===== src/rtl/fft_pkg.sv =====
// Shared constants for the 256-point radix-2 FFT: sizes, latencies and address widths.
package fft_pkg;

    localparam int unsigned N        = 256;
    localparam int unsigned LOG2N    = 8;
    localparam int unsigned PIPE_LAT = 4;

    localparam int unsigned STG_W  = $clog2(LOG2N);
    localparam int unsigned ADDR_W = LOG2N;
    localparam int unsigned TW_W   = LOG2N - 1;
    localparam int unsigned J_W    = LOG2N - 1;

    // Write-back delay: one cycle of RAM/ROM read plus the butterfly pipeline.
    localparam int unsigned WB_DLY = 1 + PIPE_LAT;

    typedef enum logic [1:0] {
        ST_IDLE,
        ST_ISSUE,
        ST_DRAIN,
        ST_DONE
    } seq_state_e;

endpackage


===== src/rtl/fft_addr_dly.sv =====
// Fixed-depth shift register carrying {valid, addr_a, addr_b} from issue to write-back.
module fft_addr_dly #(
    parameter int unsigned DEPTH = 5,
    parameter int unsigned AW    = 8
) (
    input  logic          clk,
    input  logic          rst_n,
    input  logic          vld_i,
    input  logic [AW-1:0] a_i,
    input  logic [AW-1:0] b_i,
    output logic          vld_o,
    output logic [AW-1:0] a_o,
    output logic [AW-1:0] b_o
);

    logic [DEPTH-1:0] vld_q;
    logic [AW-1:0]    a_q [DEPTH];
    logic [AW-1:0]    b_q [DEPTH];

    always_ff @(posedge clk or negedge rst_n) begin
        if (!rst_n) begin
            vld_q <= '0;
            for (int unsigned i = 0; i < DEPTH; i++) begin
                a_q[i] <= '0;
                b_q[i] <= '0;
            end
        end else begin
            vld_q  <= {vld_q[DEPTH-2:0], vld_i};
            a_q[0] <= a_i;
            b_q[0] <= b_i;
            for (int unsigned i = 1; i < DEPTH; i++) begin
                a_q[i] <= a_q[i-1];
                b_q[i] <= b_q[i-1];
            end
        end
    end

    assign vld_o = vld_q[DEPTH-1];
    assign a_o   = a_q[DEPTH-1];
    assign b_o   = b_q[DEPTH-1];

endmodule


===== src/rtl/fft_bfly_seq.sv =====
// In-place radix-2 DIT butterfly sequencer: read/twiddle addresses per cycle, delayed write-back.
module fft_bfly_seq
    import fft_pkg::*;
(
    input  logic              clk,
    input  logic              rst_n,
    input  logic              start,
    output logic              busy,
    output logic              done,
    output logic [STG_W-1:0]  stage,
    output logic              rd_en,
    output logic [ADDR_W-1:0] rd_addr_a,
    output logic [ADDR_W-1:0] rd_addr_b,
    output logic [TW_W-1:0]   tw_addr,
    output logic              bfly_in_valid,
    output logic              wr_en,
    output logic [ADDR_W-1:0] wr_addr_a,
    output logic [ADDR_W-1:0] wr_addr_b
);

    localparam int unsigned DCNT_W = $clog2(WB_DLY + 1);

    seq_state_e        state_q, state_d;
    logic [STG_W-1:0]  stage_q, stage_d;
    logic [J_W-1:0]    j_q, j_d;
    logic [DCNT_W-1:0] dcnt_q, dcnt_d;
    logic              bvld_q;

    logic [ADDR_W-1:0] j_ext, half, mask, a_calc;
    logic [TW_W-1:0]   tw_calc;

    always_ff @(posedge clk or negedge rst_n) begin
        if (!rst_n) begin
            state_q <= ST_IDLE;
            stage_q <= '0;
            j_q     <= '0;
            dcnt_q  <= '0;
            bvld_q  <= 1'b0;
        end else begin
            state_q <= state_d;
            stage_q <= stage_d;
            j_q     <= j_d;
            dcnt_q  <= dcnt_d;
            bvld_q  <= rd_en;
        end
    end

    always_comb begin
        state_d = state_q;
        stage_d = stage_q;
        j_d     = j_q;
        dcnt_d  = dcnt_q;
        unique case (state_q)
            ST_IDLE: begin
                stage_d = '0;
                j_d     = '0;
                dcnt_d  = '0;
                if (start) state_d = ST_ISSUE;
            end
            ST_ISSUE: begin
                j_d    = j_q + 1'b1;
                dcnt_d = '0;
                if (j_q == J_W'(N/2 - 1)) state_d = ST_DRAIN;
            end
            ST_DRAIN: begin
                // Leave DRAIN only once the stage's final write strobe is on the bus.
                dcnt_d = dcnt_q + 1'b1;
                if (dcnt_q == DCNT_W'(WB_DLY - 1)) begin
                    dcnt_d = '0;
                    j_d    = '0;
                    if (stage_q == STG_W'(LOG2N - 1)) begin
                        state_d = ST_DONE;
                    end else begin
                        stage_d = stage_q + 1'b1;
                        state_d = ST_ISSUE;
                    end
                end
            end
            ST_DONE: begin
                stage_d = '0;
                state_d = ST_IDLE;
            end
            default: state_d = ST_IDLE;
        endcase
    end

    // a = grp*2*half + pos, built from shifts and masks of j.
    always_comb begin
        j_ext   = {1'b0, j_q};
        half    = ADDR_W'(1) << stage_q;
        mask    = half - 1'b1;
        a_calc  = ((j_ext >> stage_q) << ({1'b0, stage_q} + 1'b1)) | (j_ext & mask);
        tw_calc = (j_q & mask[TW_W-1:0]) << (STG_W'(LOG2N - 1) - stage_q);
    end

    assign rd_en         = (state_q == ST_ISSUE);
    assign busy          = (state_q == ST_ISSUE) || (state_q == ST_DRAIN);
    assign done          = (state_q == ST_DONE);
    assign stage         = stage_q;
    assign rd_addr_a     = rd_en ? a_calc : '0;
    assign rd_addr_b     = rd_en ? (a_calc | half) : '0;
    assign tw_addr       = rd_en ? tw_calc : '0;
    assign bfly_in_valid = bvld_q;

    fft_addr_dly #(
        .DEPTH (WB_DLY),
        .AW    (ADDR_W)
    ) u_wb_dly (
        .clk   (clk),
        .rst_n (rst_n),
        .vld_i (rd_en),
        .a_i   (rd_addr_a),
        .b_i   (rd_addr_b),
        .vld_o (wr_en),
        .a_o   (wr_addr_a),
        .b_o   (wr_addr_b)
    );

endmodule


===== config.mk =====
export PLATFORM = ihp-sg13g2
export DESIGN_NAME = fft_bfly_seq
export DESIGN_NICKNAME = d
export VERILOG_FILES = /design/src/rtl/fft_pkg.sv /design/src/rtl/fft_addr_dly.sv /design/src/rtl/fft_bfly_seq.sv
export SDC_FILE = /design/constraint.sdc
export NUM_CORES = 1
export LEC_CHECK = 0
export BUFFER_PORTS_ARGS = -buffer_cell sg13g2_buf_4
export CELL_PAD_IN_SITES_DETAIL_PLACEMENT = 1
export CELL_PAD_IN_SITES_GLOBAL_PLACEMENT = 2
export CORE_MARGIN = 25
export CORE_UTILIZATION = 40
export DETAILED_ROUTE_END_ITERATION = 12
export PLACE_DENSITY = 0.83
export SKIP_LAST_GASP = 1
export SYNTH_ARGS = -nofsm -noshare
export SYNTH_HDL_FRONTEND = slang
export SYNTH_HIERARCHICAL = 1
export SYNTH_SLANG_ARGS = --single-unit

===== constraint.sdc =====
create_clock -name clk -period 1.75 [get_ports clk]
set_input_delay 0.175 -clock clk [delete_from_list [all_inputs] [get_ports clk]]
set_output_delay 0.175 -clock clk [all_outputs]
set_load 0.02 [all_outputs]

==> key figures, run 1 <==
Yosys
  • Synth Area per Inst: 23.4 sq um
  • Syn. warnings: 4
  • Gate Count Post-Synth: 291
  • Largest cells by area after synthesis: dfrbpq_1, o21ai_1, nor2_1
  • Post-synth top area cell: dfrbpq_1
  • Syn Std Cell Area: 0.00680 sq mm
  • Post-synthesis cell type count: 30
  • Top cell type's share of synthesized area: 72.7%
  • Synth Register Bits: 101
  • Sequential-to-total area share from yosys stat: 72.7%
  • Syn nets: 294

Placed design
  • Pre-CTS WS: 0.497 ns
  • Port Buffers: 49
  • DP HPWL: 8270 microns
  • Post-DP Area: 0.00741 sq mm
  • GP Congestion: 0.464

Routing
  • Vias per cell: 6.09
  • WL Metal3: 3930 microns
  • DRC errors left: 0
  • Drt wl/cell: 29.1 microns
  • Initial DRC Count: 199
  • Antenna viol nets, final: 0
  • DR WL Metal4: 103 microns
  • DRT Wirelength: 10800 microns
  • Vias: 2258
  • Drt first pass iters: 4
  • Wire length on Metal2: 6750 microns

STA
  • RSZ-0062 raised after global routing: no
  • Final hold vios: 0
  • Slew HR: 89.5%
  • Setup ws final: 0.131 ns
  • Setup TNS: 0 ns
  • Fmax achieved: 0.618 GHz
  • Final setup fails: 0
  • Slew Viols, Final: 0
  • Skew final: 0.00789 ns
  • Tcrit/Tclk final: 92.5%
  • Max-fanout violation count: 1
  • Worst-Margin Slew: 0.264 ns
  • Post-layout min period: 1.62 ns

Die
  • # rows: 34
  • Chip height: 180 microns
  • Die width: 180 microns
  • Placeable Area: 0.0167 sq mm
  • Die area: 0.0325 sq mm
  • I/O pins: 50
  • Tapcells: 0
  • Initial Util: 40.8%

Global routing
  • Number of global-route vias before repair: 2301
  • First-pass GRT wire length: 16900 microns
  • Overflow after GRT: 0
  • Initial antenna violation count: 0
  • Largest net degree at the start of global routing: 17
  • Tot GR Track Use: 4.62%

Worst setup path
  • Critical path launch point type: register
  • CP arrival: 1.44 ns
  • Most used cell, CP: and2_1
  • Critical path class: register to output pin
  • Critical path endpoint category: output pin
  • Crit path largest cell delay: 0.23 ns
  • Slowest CP cell: dfrbpq_1
  • Crit-path max FO: 8
  • Reg2reg path depth: 4
  • Crit-path cells: buf_1, and2_1, and2_1, a22oi_1, nor2_1, buf_4
  • Critical Path RT: 1.57 ns

Cells and area
  • N_diodes: 0
  • Nets: 365
  • Share of post-route cells with drive strength above 1: 19.7%
  • Syn-to-layout area delta: 15.6%
  • Finished Cell Area: 0.00786 sq mm

Clock network
  • Post-cts sizing count: 0
  • CTS Sinks: 101
  • Post-CTS Setup Bufs: 0
  • Skew-Pair Late Insertion Delay: 0.33 ns
  • H-tree depth: 4
  • CTS Buf Count: 17
  • Root buffer cell: buf_4
  • Clock tree buffer depth: 2
  • Clock transition at path regs: 0.04 ns
  • Hold buffers post-CTS: 0
  • CTS tree: built

Min path
  • HP Class: input pin to register
  • Hold path cells: 3

Job
  • Max_cap viols: 0

Power and ir drop
  • Seq pwr share: 69.6%
  • Clk pwr share: 29.5%
  • Net Switching: 0.577 mW
  • Combinational share of power: 0.9%
  • Peak VDD IR: 11400 uV
  • PD cells: 541 mW/mm^2
  • P_leak: 574 nW
  • Sw Share: 13.6%
  • Int Power: 3.68 mW

Outcome
  • Failing checks: max-fanout violations
  • Status: finished with violations
## Yosys cell counts, drive strengths merged
| cell | instances |
|---|---|
| nand2b | 8 |
| nor3 | 10 |
| dfrbpq | 101 |
| a21oi | 16 |
| o21ai | 22 |
| nand4 | 5 |
| and2 | 7 |
| mux2 | 5 |
| xnor2 | 1 |
| nand3 | 10 |
| and4 | 1 |
| nor2b | 5 |
| a221oi | 1 |
| inv | 8 |
| nor2 | 21 |
| mux4 | 1 |
| or2 | 1 |
| a22oi | 7 |
| nand2 | 20 |
| a21o | 4 |
| nand3b | 2 |
| buf | 35 |
## cells by family (layout without fill, tap and decap cells)
kind of cell              after synthesis  after routing  synth area share [%]
DFF                                   101            101                  72.7
muxes                                   6              6                  1.89
and+or+nand+nor                        90             90                  11.4
xor gates and xnor gates                1              1                 0.213
buffers and inverters                  43            123                  6.48
AOI/OAI and AO/OA                      50             50                  7.22
## registers in the layout, indices dropped and copies added (netlist names)
register and flops:
bfly_in_valid 1, dcnt_q 3, j_q 7, stage 3, state_q 2, u_wb_dly/a_o 8
u_wb_dly/a_q 32, u_wb_dly/b_o 8, u_wb_dly/b_q 32, u_wb_dly/vld_q 5
## per-layer routing
metal	share of wire, %	track usage, %	up-vias
Metal5	0	0	-
Metal1	-	-	1200
Metal2	63	13.2	1032
Metal4	0.96	0	0
Metal3	36	6.08	26
## critical path, delay by kind of cell, from the launching register on
kind / cells / cell delay, ns
AND/OR/NAND/NOR: 3 / 0.49
buffers and inverters: 2 / 0.32
flip-flops: 1 / 0.23
AO/OA/AOI/OAI: 1 / 0.08
## stage by stage
stage | utilization, % | instances | hold slack (ns) | power (mW)
floorplan | - | 291 | 0.184 | 2.99
global placement | 44.5 | 343 | 0.184 | 3.03
detailed placement | 44.5 | 343 | 0.185 | 3.03
CTS | 47.2 | 371 | 0.0440 | 4.30
global route | 47.2 | 371 | 0.0425 | 4.39
finish | 47.2 | 371 | 0.0563 | 4.26
## worst paths after layout
check | start | to | slack [ns]
max | stage[0] | rd_addr_a[6] | 0.13
min | start | state_q[0] | 0.06
max reg2reg | j_q[0] | state_q[1] | 0.54
min reg2reg | u_wb_dly/a_q[34] | u_wb_dly/a_q[26] | 0.19
max in group asynchronous | rst_n | u_wb_dly/a_o[4] | 1.13
min in group asynchronous | rst_n | j_q[3] | 0.20
## power groups by stage
stage | Combinational (mW) | Clock, mW | Sequential, mW
after floorplan | 0.000394 | 0 | 2.99
after global placement | 0.0381 | 0 | 2.99
after detailed placement | 0.0399 | 0 | 2.99
after CTS | 0.0400 | 1.30 | 2.96
after global routing | 0.0442 | 1.38 | 2.96
final | 0.0384 | 1.26 | 2.96
## layout make-up
class	instances	area, sq um
Clock inverter	11	59.9
Timing Repair Buffer	87	987
Clock buffer	17	392
Inverter	8	59.9
Sequential cell	101	4950
Fill cell	1024	8800
Multi-Input combinational cell	147	1410
## cells in the final DEF, fill, tap and decap left out, types with 4 or more instances in the layout
cell,instances
a21o_1,4
a21oi_1,15
a22oi_1,7
and2_1,7
buf_1,38
buf_4,50
buf_8,16
dfrbpq_1,101
inv_1,16
mux2_1,5
nand2_1,20
nand2b_1,6
nand3_1,10
nand4_1,5
nor2_1,21
nor2b_1,4
nor3_1,10
o21ai_1,22
No activity file was read; power rests on OpenSTA's default activity.
==> run 2, diff against run 1 <==
- CORE_MARGIN: 25 -> 24
==> run 2 against run 1 <==
Compared with the run above: the flow still finishes with violations (max-fanout violations); non-clock buffer count rose by 7; global-route usage barely moved; wire length is 2.6% lower; flip-flop and latch count stayed put; maximum frequency decreased by 0.72%; core utilization up 1.6 points; largest cell class unchanged.
==> key figures, run 2 (synthesis results as in run 1) <==
Worst setup path
  • R2R setup slack: 0.54 ns (about the same)
  • Critical path launch point type: register
  • CP arrival: 1.46 ns (+0.02 ns)
  • Reg2reg path depth: 4 (unchanged)
  • Critical path class: register to output pin
  • Critical Path RT: 1.57 ns (about the same)
  • Crit Reg-Reg Endpoint: state_q[1]
  • Worst r2r src: j_q[1]
  • Crit-path max FO: 8 (unchanged)
  • Critical path endpoint category: output pin

Cells and area
  • Share of post-route cells with drive strength above 1: 19.6% (-0.10 points)
  • Finished Cell Area: 0.00791 sq mm (+0.67%)
  • Commonest cells after routing, fill and taps aside: dfrbpq_1, buf_4, buf_1
  • Nets: 372 (+1.9%)
  • Commonest non-fill, non-tap cell in the layout: dfrbpq_1
  • Syn-to-layout area delta: 16.3%
  • Largest regs: u_wb_dly/a_q: 32 flops, u_wb_dly/b_q: 32 flops
  • FILL cells: 1010 (-1.4%)
  • N_diodes: 0 (unchanged)

STA
  • Slew HR: 90.7% (+1.2 points)
  • RSZ-0062 raised after global routing: no
  • Slew Viols, Final: 0 (unchanged)
  • Final hold slack: 0.0496 ns (-0.00666 ns)
  • Final setup fails: 0 (unchanged)
  • Worst-Margin Slew: 0.233 ns (-0.0312 ns)
  • Setup TNS: 0 ns (unchanged)
  • Skew final: 0.0139 ns (+0.00601 ns)
  • Max-fanout violation count: 1 (unchanged)
  • Fmax achieved: 0.613 GHz (-0.72%)
  • Post-layout min period: 1.63 ns (+0.0118 ns)
  • Tcrit/Tclk final: 93.2% (+0.68 points)
  • Final hold vios: 0 (unchanged)

Routing
  • DRT Wirelength: 10500 microns (-2.6%)
  • Wire length on Metal2: 6160 microns (-8.8%)
  • Initial DRC Count: 132 (-34%)
  • WL Metal3: 4090 microns (+4.3%)
  • Vias per cell: 5.88 (-3.4%)
  • Vias: 2222 (-1.6%)
  • Drt first pass iters: 4 (unchanged)
  • Drt wl/cell: 27.8 microns (-4.4%)
  • Antenna viol nets, final: 0 (unchanged)
  • DR WL Metal4: 249 microns (+140%)
  • DRC errors left: 0 (unchanged)

Placed design
  • DP HPWL: 7870 microns (-4.8%)
  • GP Congestion: 0.470 (+1.3%)
  • Port Buffers: 49 (unchanged)
  • Post-DP Area: 0.00742 sq mm (+0.12%)

Clock network
  • Clock tree buffer depth: 2 (unchanged)
  • CTS Buf Count: 17 (unchanged)
  • Skew-Pair Late Insertion Delay: 0.34 ns (about the same)
  • CTS Sinks: 101 (unchanged)
  • CTS tree: built
  • H-tree depth: 4 (unchanged)
  • Post-cts sizing count: 0 (unchanged)
  • Root buffer cell: buf_4
  • Clock transition at path regs: 0.04 ns (about the same)

Global routing
  • GRT Metal4 Usage: 0.0714% (+0.071 points)
  • Number of global-route vias before repair: 2360 (+2.6%)
  • First-pass GRT wire length: 16300 microns (-3.7%)
  • Metal3 usage in global routing: 6.70% (+0.62 points)
  • Tot GR Track Use: 4.66% (+0.039 points)
  • Largest net degree at the start of global routing: 17 (unchanged)
  • Overflow after GRT: 0 (unchanged)
  • GRT Metal2 Usage: 12.5% (-0.68 points)
  • Busiest grt layer: Metal2
  • Initial antenna violation count: 0 (unchanged)

Die
  • # rows: 33 (-2.9%)
  • Tapcells: 0 (unchanged)
  • Placeable Area: 0.0162 sq mm (-2.6%)
  • Chip height: 178 microns (-1.1%)
  • I/O pins: 50 (unchanged)
  • Initial Util: 41.9% (+1.1 points)
  • Die width: 178 microns (-1.1%)
  • Die area: 0.0318 sq mm (-2.2%)

Power and ir drop
  • P_leak: 542 nW (-5.6%)
  • Peak VDD IR: 5340 uV (-53%)
  • PD cells: 537 mW/mm^2 (-0.75%)
  • Pwr Total: 4.25 mW (about the same)

Outcome
  • Status: finished with violations
  • Failing checks: max-fanout violations

Min path
  • HP Class: input pin to asynchronous set/reset pin

Job
  • Max_cap viols: 0 (unchanged)
-- run 2: changes by cell type in the layout (fill, tap and decap cells not counted) --
cell   before  now
buf_1      38   44
buf_2       0    1
-- run 2: layout make-up --
| type | instances | area [sq um] | share of cell area [%] |
|---|---|---|---|
| sequential | 101 | 4950 | 62.5 |
| clock inverter | 11 | 59.9 | 0.757 |
| inverter | 8 | 59.9 | 0.757 |
| clock buffer | 17 | 392 | 4.95 |
| multi-input combinational | 147 | 1410 | 17.9 |
| timing repair buffer | 94 | 1040 | 13.1 |
-- run 2: critical path: stages, from the launching register on --
cell	delay, ns
dfrbpq_1	0.24
buf_1	0.20
buf_1	0.16
mux4_1	0.25
nand2_1	0.04
o21ai_1	0.06
and2_1	0.09
buf_4	0.08
-- run 2: routing by layer --
metal   share of wire, %  vias to the layer above
Metal2                59                      972
Metal5                 0                        -
Metal4               2.4                        0
Metal3                39                       43
Metal1                 -                     1207
-- run 2: worst max-delay path by stage --
stage | from | cells past startpoint | to
final | stage[0] | 7 | tw_addr[6]
after global routing | stage[0] | 7 | tw_addr[6]
after CTS | state_q[0] | 5 | rd_addr_b[3]
after detailed placement | state_q[0] | 5 | rd_addr_b[3]
after global placement | stage[0] | 7 | tw_addr[6]
after floorplan | stage[2] | 4 | u_wb_dly/b_q[37]
-- run 2: through the flow --
stage / worst slack, ns / util (%) / std cells
floorplan: 0.681 / - / 291
global placement: 0.484 / 45.7 / 344
detailed placement: 0.465 / 45.7 / 344
CTS: 0.0993 / 48.5 / 372
global route: 0.00111 / 48.8 / 378
finish: 0.119 / 48.8 / 378
-- run 2: report_power, final --
| group | internal, mW | switching (mW) | total (mW) |
|---|---|---|---|
| clock network | 0.708 | 0.544 | 1.25 |
| registers | 2.96 | 0 | 2.96 |
| logic | 0.00829 | 0.0297 | 0.0381 |
-- run 2: repair_timing --
action | 4_1_cts | 5_1_grt
hold buffers | 0 | 0
setup endpoints to repair | 0 | 2
setup buffers | 0 | 6
==> run 3, diff against run 2 <==
- BUFFER_PORTS_ARGS: -buffer_cell sg13g2_buf_4 -> -buffer_cell sg13g2_buf_2
- PLACE_DENSITY: 0.83 -> 0.84
- SYNTH_HIERARCHICAL: 1 -> unset
==> run 3 against run 2 <==
Compared with the run above: wire length fell by 2.8%; the flow still finishes with violations (max-fanout violations); non-clock buffer count down 10; critical endpoint unchanged; register-to-register slack gained 0.06 ns; largest cell class unchanged; first-iteration DRC count fell by 12%; sequential power about the same.
==> key figures, run 3 <==
Die
  • Initial Util: 41.4% (-0.56 points)
  • Chip height: 177 microns (-1.0%)
  • Die area: 0.0312 sq mm (-2.1%)
  • # rows: 33 (unchanged)
  • Tapcells: 0 (unchanged)
  • Placeable Area: 0.0160 sq mm (-1.5%)
  • Die width: 177 microns (-1.0%)
  • I/O pins: 50 (unchanged)

Clock network
  • Root buffer cell: buf_4
  • Hold buffers post-CTS: 0 (unchanged)
  • CTS tree: built
  • H-tree depth: 4 (unchanged)
  • CTS Buf Count: 17 (unchanged)
  • Post-CTS Setup Bufs: 0 (unchanged)
  • Clock tree buffer depth: 2 (unchanged)
  • Clock transition at path regs: 0.04 ns (about the same)
  • CTS Sinks: 100 (-0.99%)
  • Skew-Pair Late Insertion Delay: 0.33 ns (about the same)
  • Post-cts sizing count: 0 (unchanged)

Job
  • Max_cap viols: 0 (unchanged)

Cells and area
  • Share of post-route cells with drive strength above 1: 19.0% (-0.57 points)
  • Largest regs: u_wb_dly.a_q: 32 flops, u_wb_dly.b_q: 32 flops
  • Commonest non-fill, non-tap cell in the layout: dfrbpq_1
  • Syn-to-layout area delta: 13.2%
  • Commonest cells after routing, fill and taps aside: dfrbpq_1, buf_2, buf_1
  • Cell Count, Final, Fillers Out: 363 (-4.0%)
  • N_diodes: 0 (unchanged)
  • FILL cells: 1014 (+0.40%)
  • Nets: 356 (-4.3%)

Power and ir drop
  • P_leak: 546 nW (+0.77%)
  • Peak VDD IR: 4990 uV (-6.6%)
  • Pwr Total: 4.21 mW (-1.0%)
  • PD cells: 562 mW/mm^2 (+4.6%)

STA
  • Final hold vios: 0 (unchanged)
  • Max-fanout violation count: 1 (unchanged)
  • Final setup fails: 0 (unchanged)
  • Final hold slack: 0.0967 ns (+0.0471 ns)
  • RSZ-0062 raised after global routing: no
  • Tcrit/Tclk final: 89.5% (-3.7 points)
  • Slew HR: 83.5% (-7.2 points)
  • Worst-Margin Slew: 0.413 ns (+0.181 ns)
  • Post-layout min period: 1.57 ns (-0.0650 ns)
  • Setup TNS: 0 ns (unchanged)
  • Skew final: 0.00523 ns (-0.00866 ns)
  • Fmax achieved: 0.639 GHz (+4.2%)
  • Slew Viols, Final: 0 (unchanged)

Yosys
  • Gate Count Post-Synth: 282 (-3.1%)
  • Top_reg_cell synth: dfrbpq_1
  • Commonest cells in the netlist: dfrbpq_1, nand2_1, o21ai_1
  • Synth Area per Inst: 23.4 sq um (+0.30%)
  • Syn Std Cell Area: 0.00661 sq mm (-2.8%)
  • Syn. warnings: 1 (-3)
  • Sequential-to-total area share from yosys stat: 74.1% (+1.4 points)
  • Largest cells by area after synthesis: dfrbpq_1, o21ai_1, nand2_1
  • Top cell type's share of synthesized area: 74.1% (+1.4 points)
  • Count leader, synth: dfrbpq_1
  • Syn nets: 285 (-3.1%)
  • Synth Register Bits: 100 (-0.99%)
  • Post-synthesis cell type count: 27 (-10%)
  • Post-synth top area cell: dfrbpq_1

Worst setup path
  • CP arrival: 1.39 ns (-0.07 ns)
  • Critical Path RT: 1.57 ns (about the same)
  • Critical path class: register to output pin
  • Crit-path max FO: 8 (unchanged)
  • Reg2reg path depth: 4 (unchanged)
  • Critical path launch point type: register
  • Crit Reg-Reg Endpoint: j_q[4]
  • Critical path endpoint category: output pin
  • Worst r2r src: j_q[1]
  • R2R setup slack: 0.60 ns (+0.06 ns)
  • CP startpoint: stage[1]

Outcome
  • Failing checks: max-fanout violations
  • Status: finished with violations

Routing
  • Antenna viol nets, final: 0 (unchanged)
  • DRC errors left: 0 (unchanged)
  • Vias: 2162 (-2.7%)
  • Drt first pass iters: 4 (unchanged)
  • Initial DRC Count: 116 (-12%)
  • Drt wl/cell: 28.1 microns (+1.2%)
  • DRT Wirelength: 10200 microns (-2.8%)
  • Vias per cell: 5.96 (+1.3%)

Placed design
  • GP Congestion: 0.495 (+5.3%)
  • Dpl cells: 334 (-2.9%)
  • Port Buffers: 49 (unchanged)
  • DP HPWL: 7870 microns (about the same)

Global routing
  • Overflow after GRT: 0 (unchanged)
  • First-pass GRT wire length: 16700 microns (+2.4%)
  • Initial antenna violation count: 0 (unchanged)
  • Tot GR Track Use: 4.82% (+0.17 points)
  • Number of global-route vias before repair: 2321 (-1.7%)
  • Largest net degree at the start of global routing: 17 (unchanged)

Min path
  • HP Class: input pin to asynchronous set/reset pin
## run 3: metal layers
metal,up-vias,routed length [microns],track usage (%)
Metal5,-,0,0
Metal4,0,139,0.0290
Metal3,32,4030,6.86
Metal2,963,6040,13.1
Metal1,1167,-,-
## run 3: how the worst max path moves through the flow
| stage | cells after the start | end | slack, ns |
|---|---|---|---|
| after CTS | 6 | tw_addr[4] | 0.05 |
| after global routing | 6 | tw_addr[5] | 0.06 |
| final | 6 | tw_addr[6] | 0.18 |
| after detailed placement | 6 | tw_addr[4] | 0.42 |
| after floorplan | 5 | tw_addr[4] | 0.69 |
| after global placement | 6 | tw_addr[6] | 0.50 |
## run 3: critical path, stage by stage, from the launching register on
cell	delay (ns)
dfrbpq_1	0.23
buf_1	0.20
mux2_1	0.22
a22oi_1	0.13
o21ai_1	0.08
and2_1	0.10
buf_2	0.10
## run 3: per-stage QoR
step	util, %	setup slack, ns	instance area (sq um)
finish	46.8	0.184	7490
global route	46.8	0.0591	7490
CTS	46.8	0.0537	7480
detailed placement	43.9	0.418	7020
global placement	43.9	0.501	7020
floorplan	-	0.686	6610
## run 3: cells by family after synthesis
kind of cell              Yosys count  share of synthesized area, %
buffers and inverters              40                          4.99
xor gates and xnor gates            2                         0.439
DFF                               100                          74.1
and+or+nand+nor                    80                          10.3
AOI/OAI and AO/OA                  52                          7.71
muxes                               8                          2.50
## run 3: final cells by class
cell class	instances	area, sq um	share of cell area, %
Inverter	8	45.4	0.606
Clock inverter	12	65.3	0.873
Multi-Input combinational cell	142	1390	18.5
Timing Repair Buffer	84	699	9.33
Clock buffer	17	392	5.24
Sequential cell	100	4900	65.4
## run 3: power breakdown
part | internal [mW] | switching (mW)
sequential | 2.94 | 0
combinational | 0.00734 | 0.0295
clock | 0.709 | 0.526
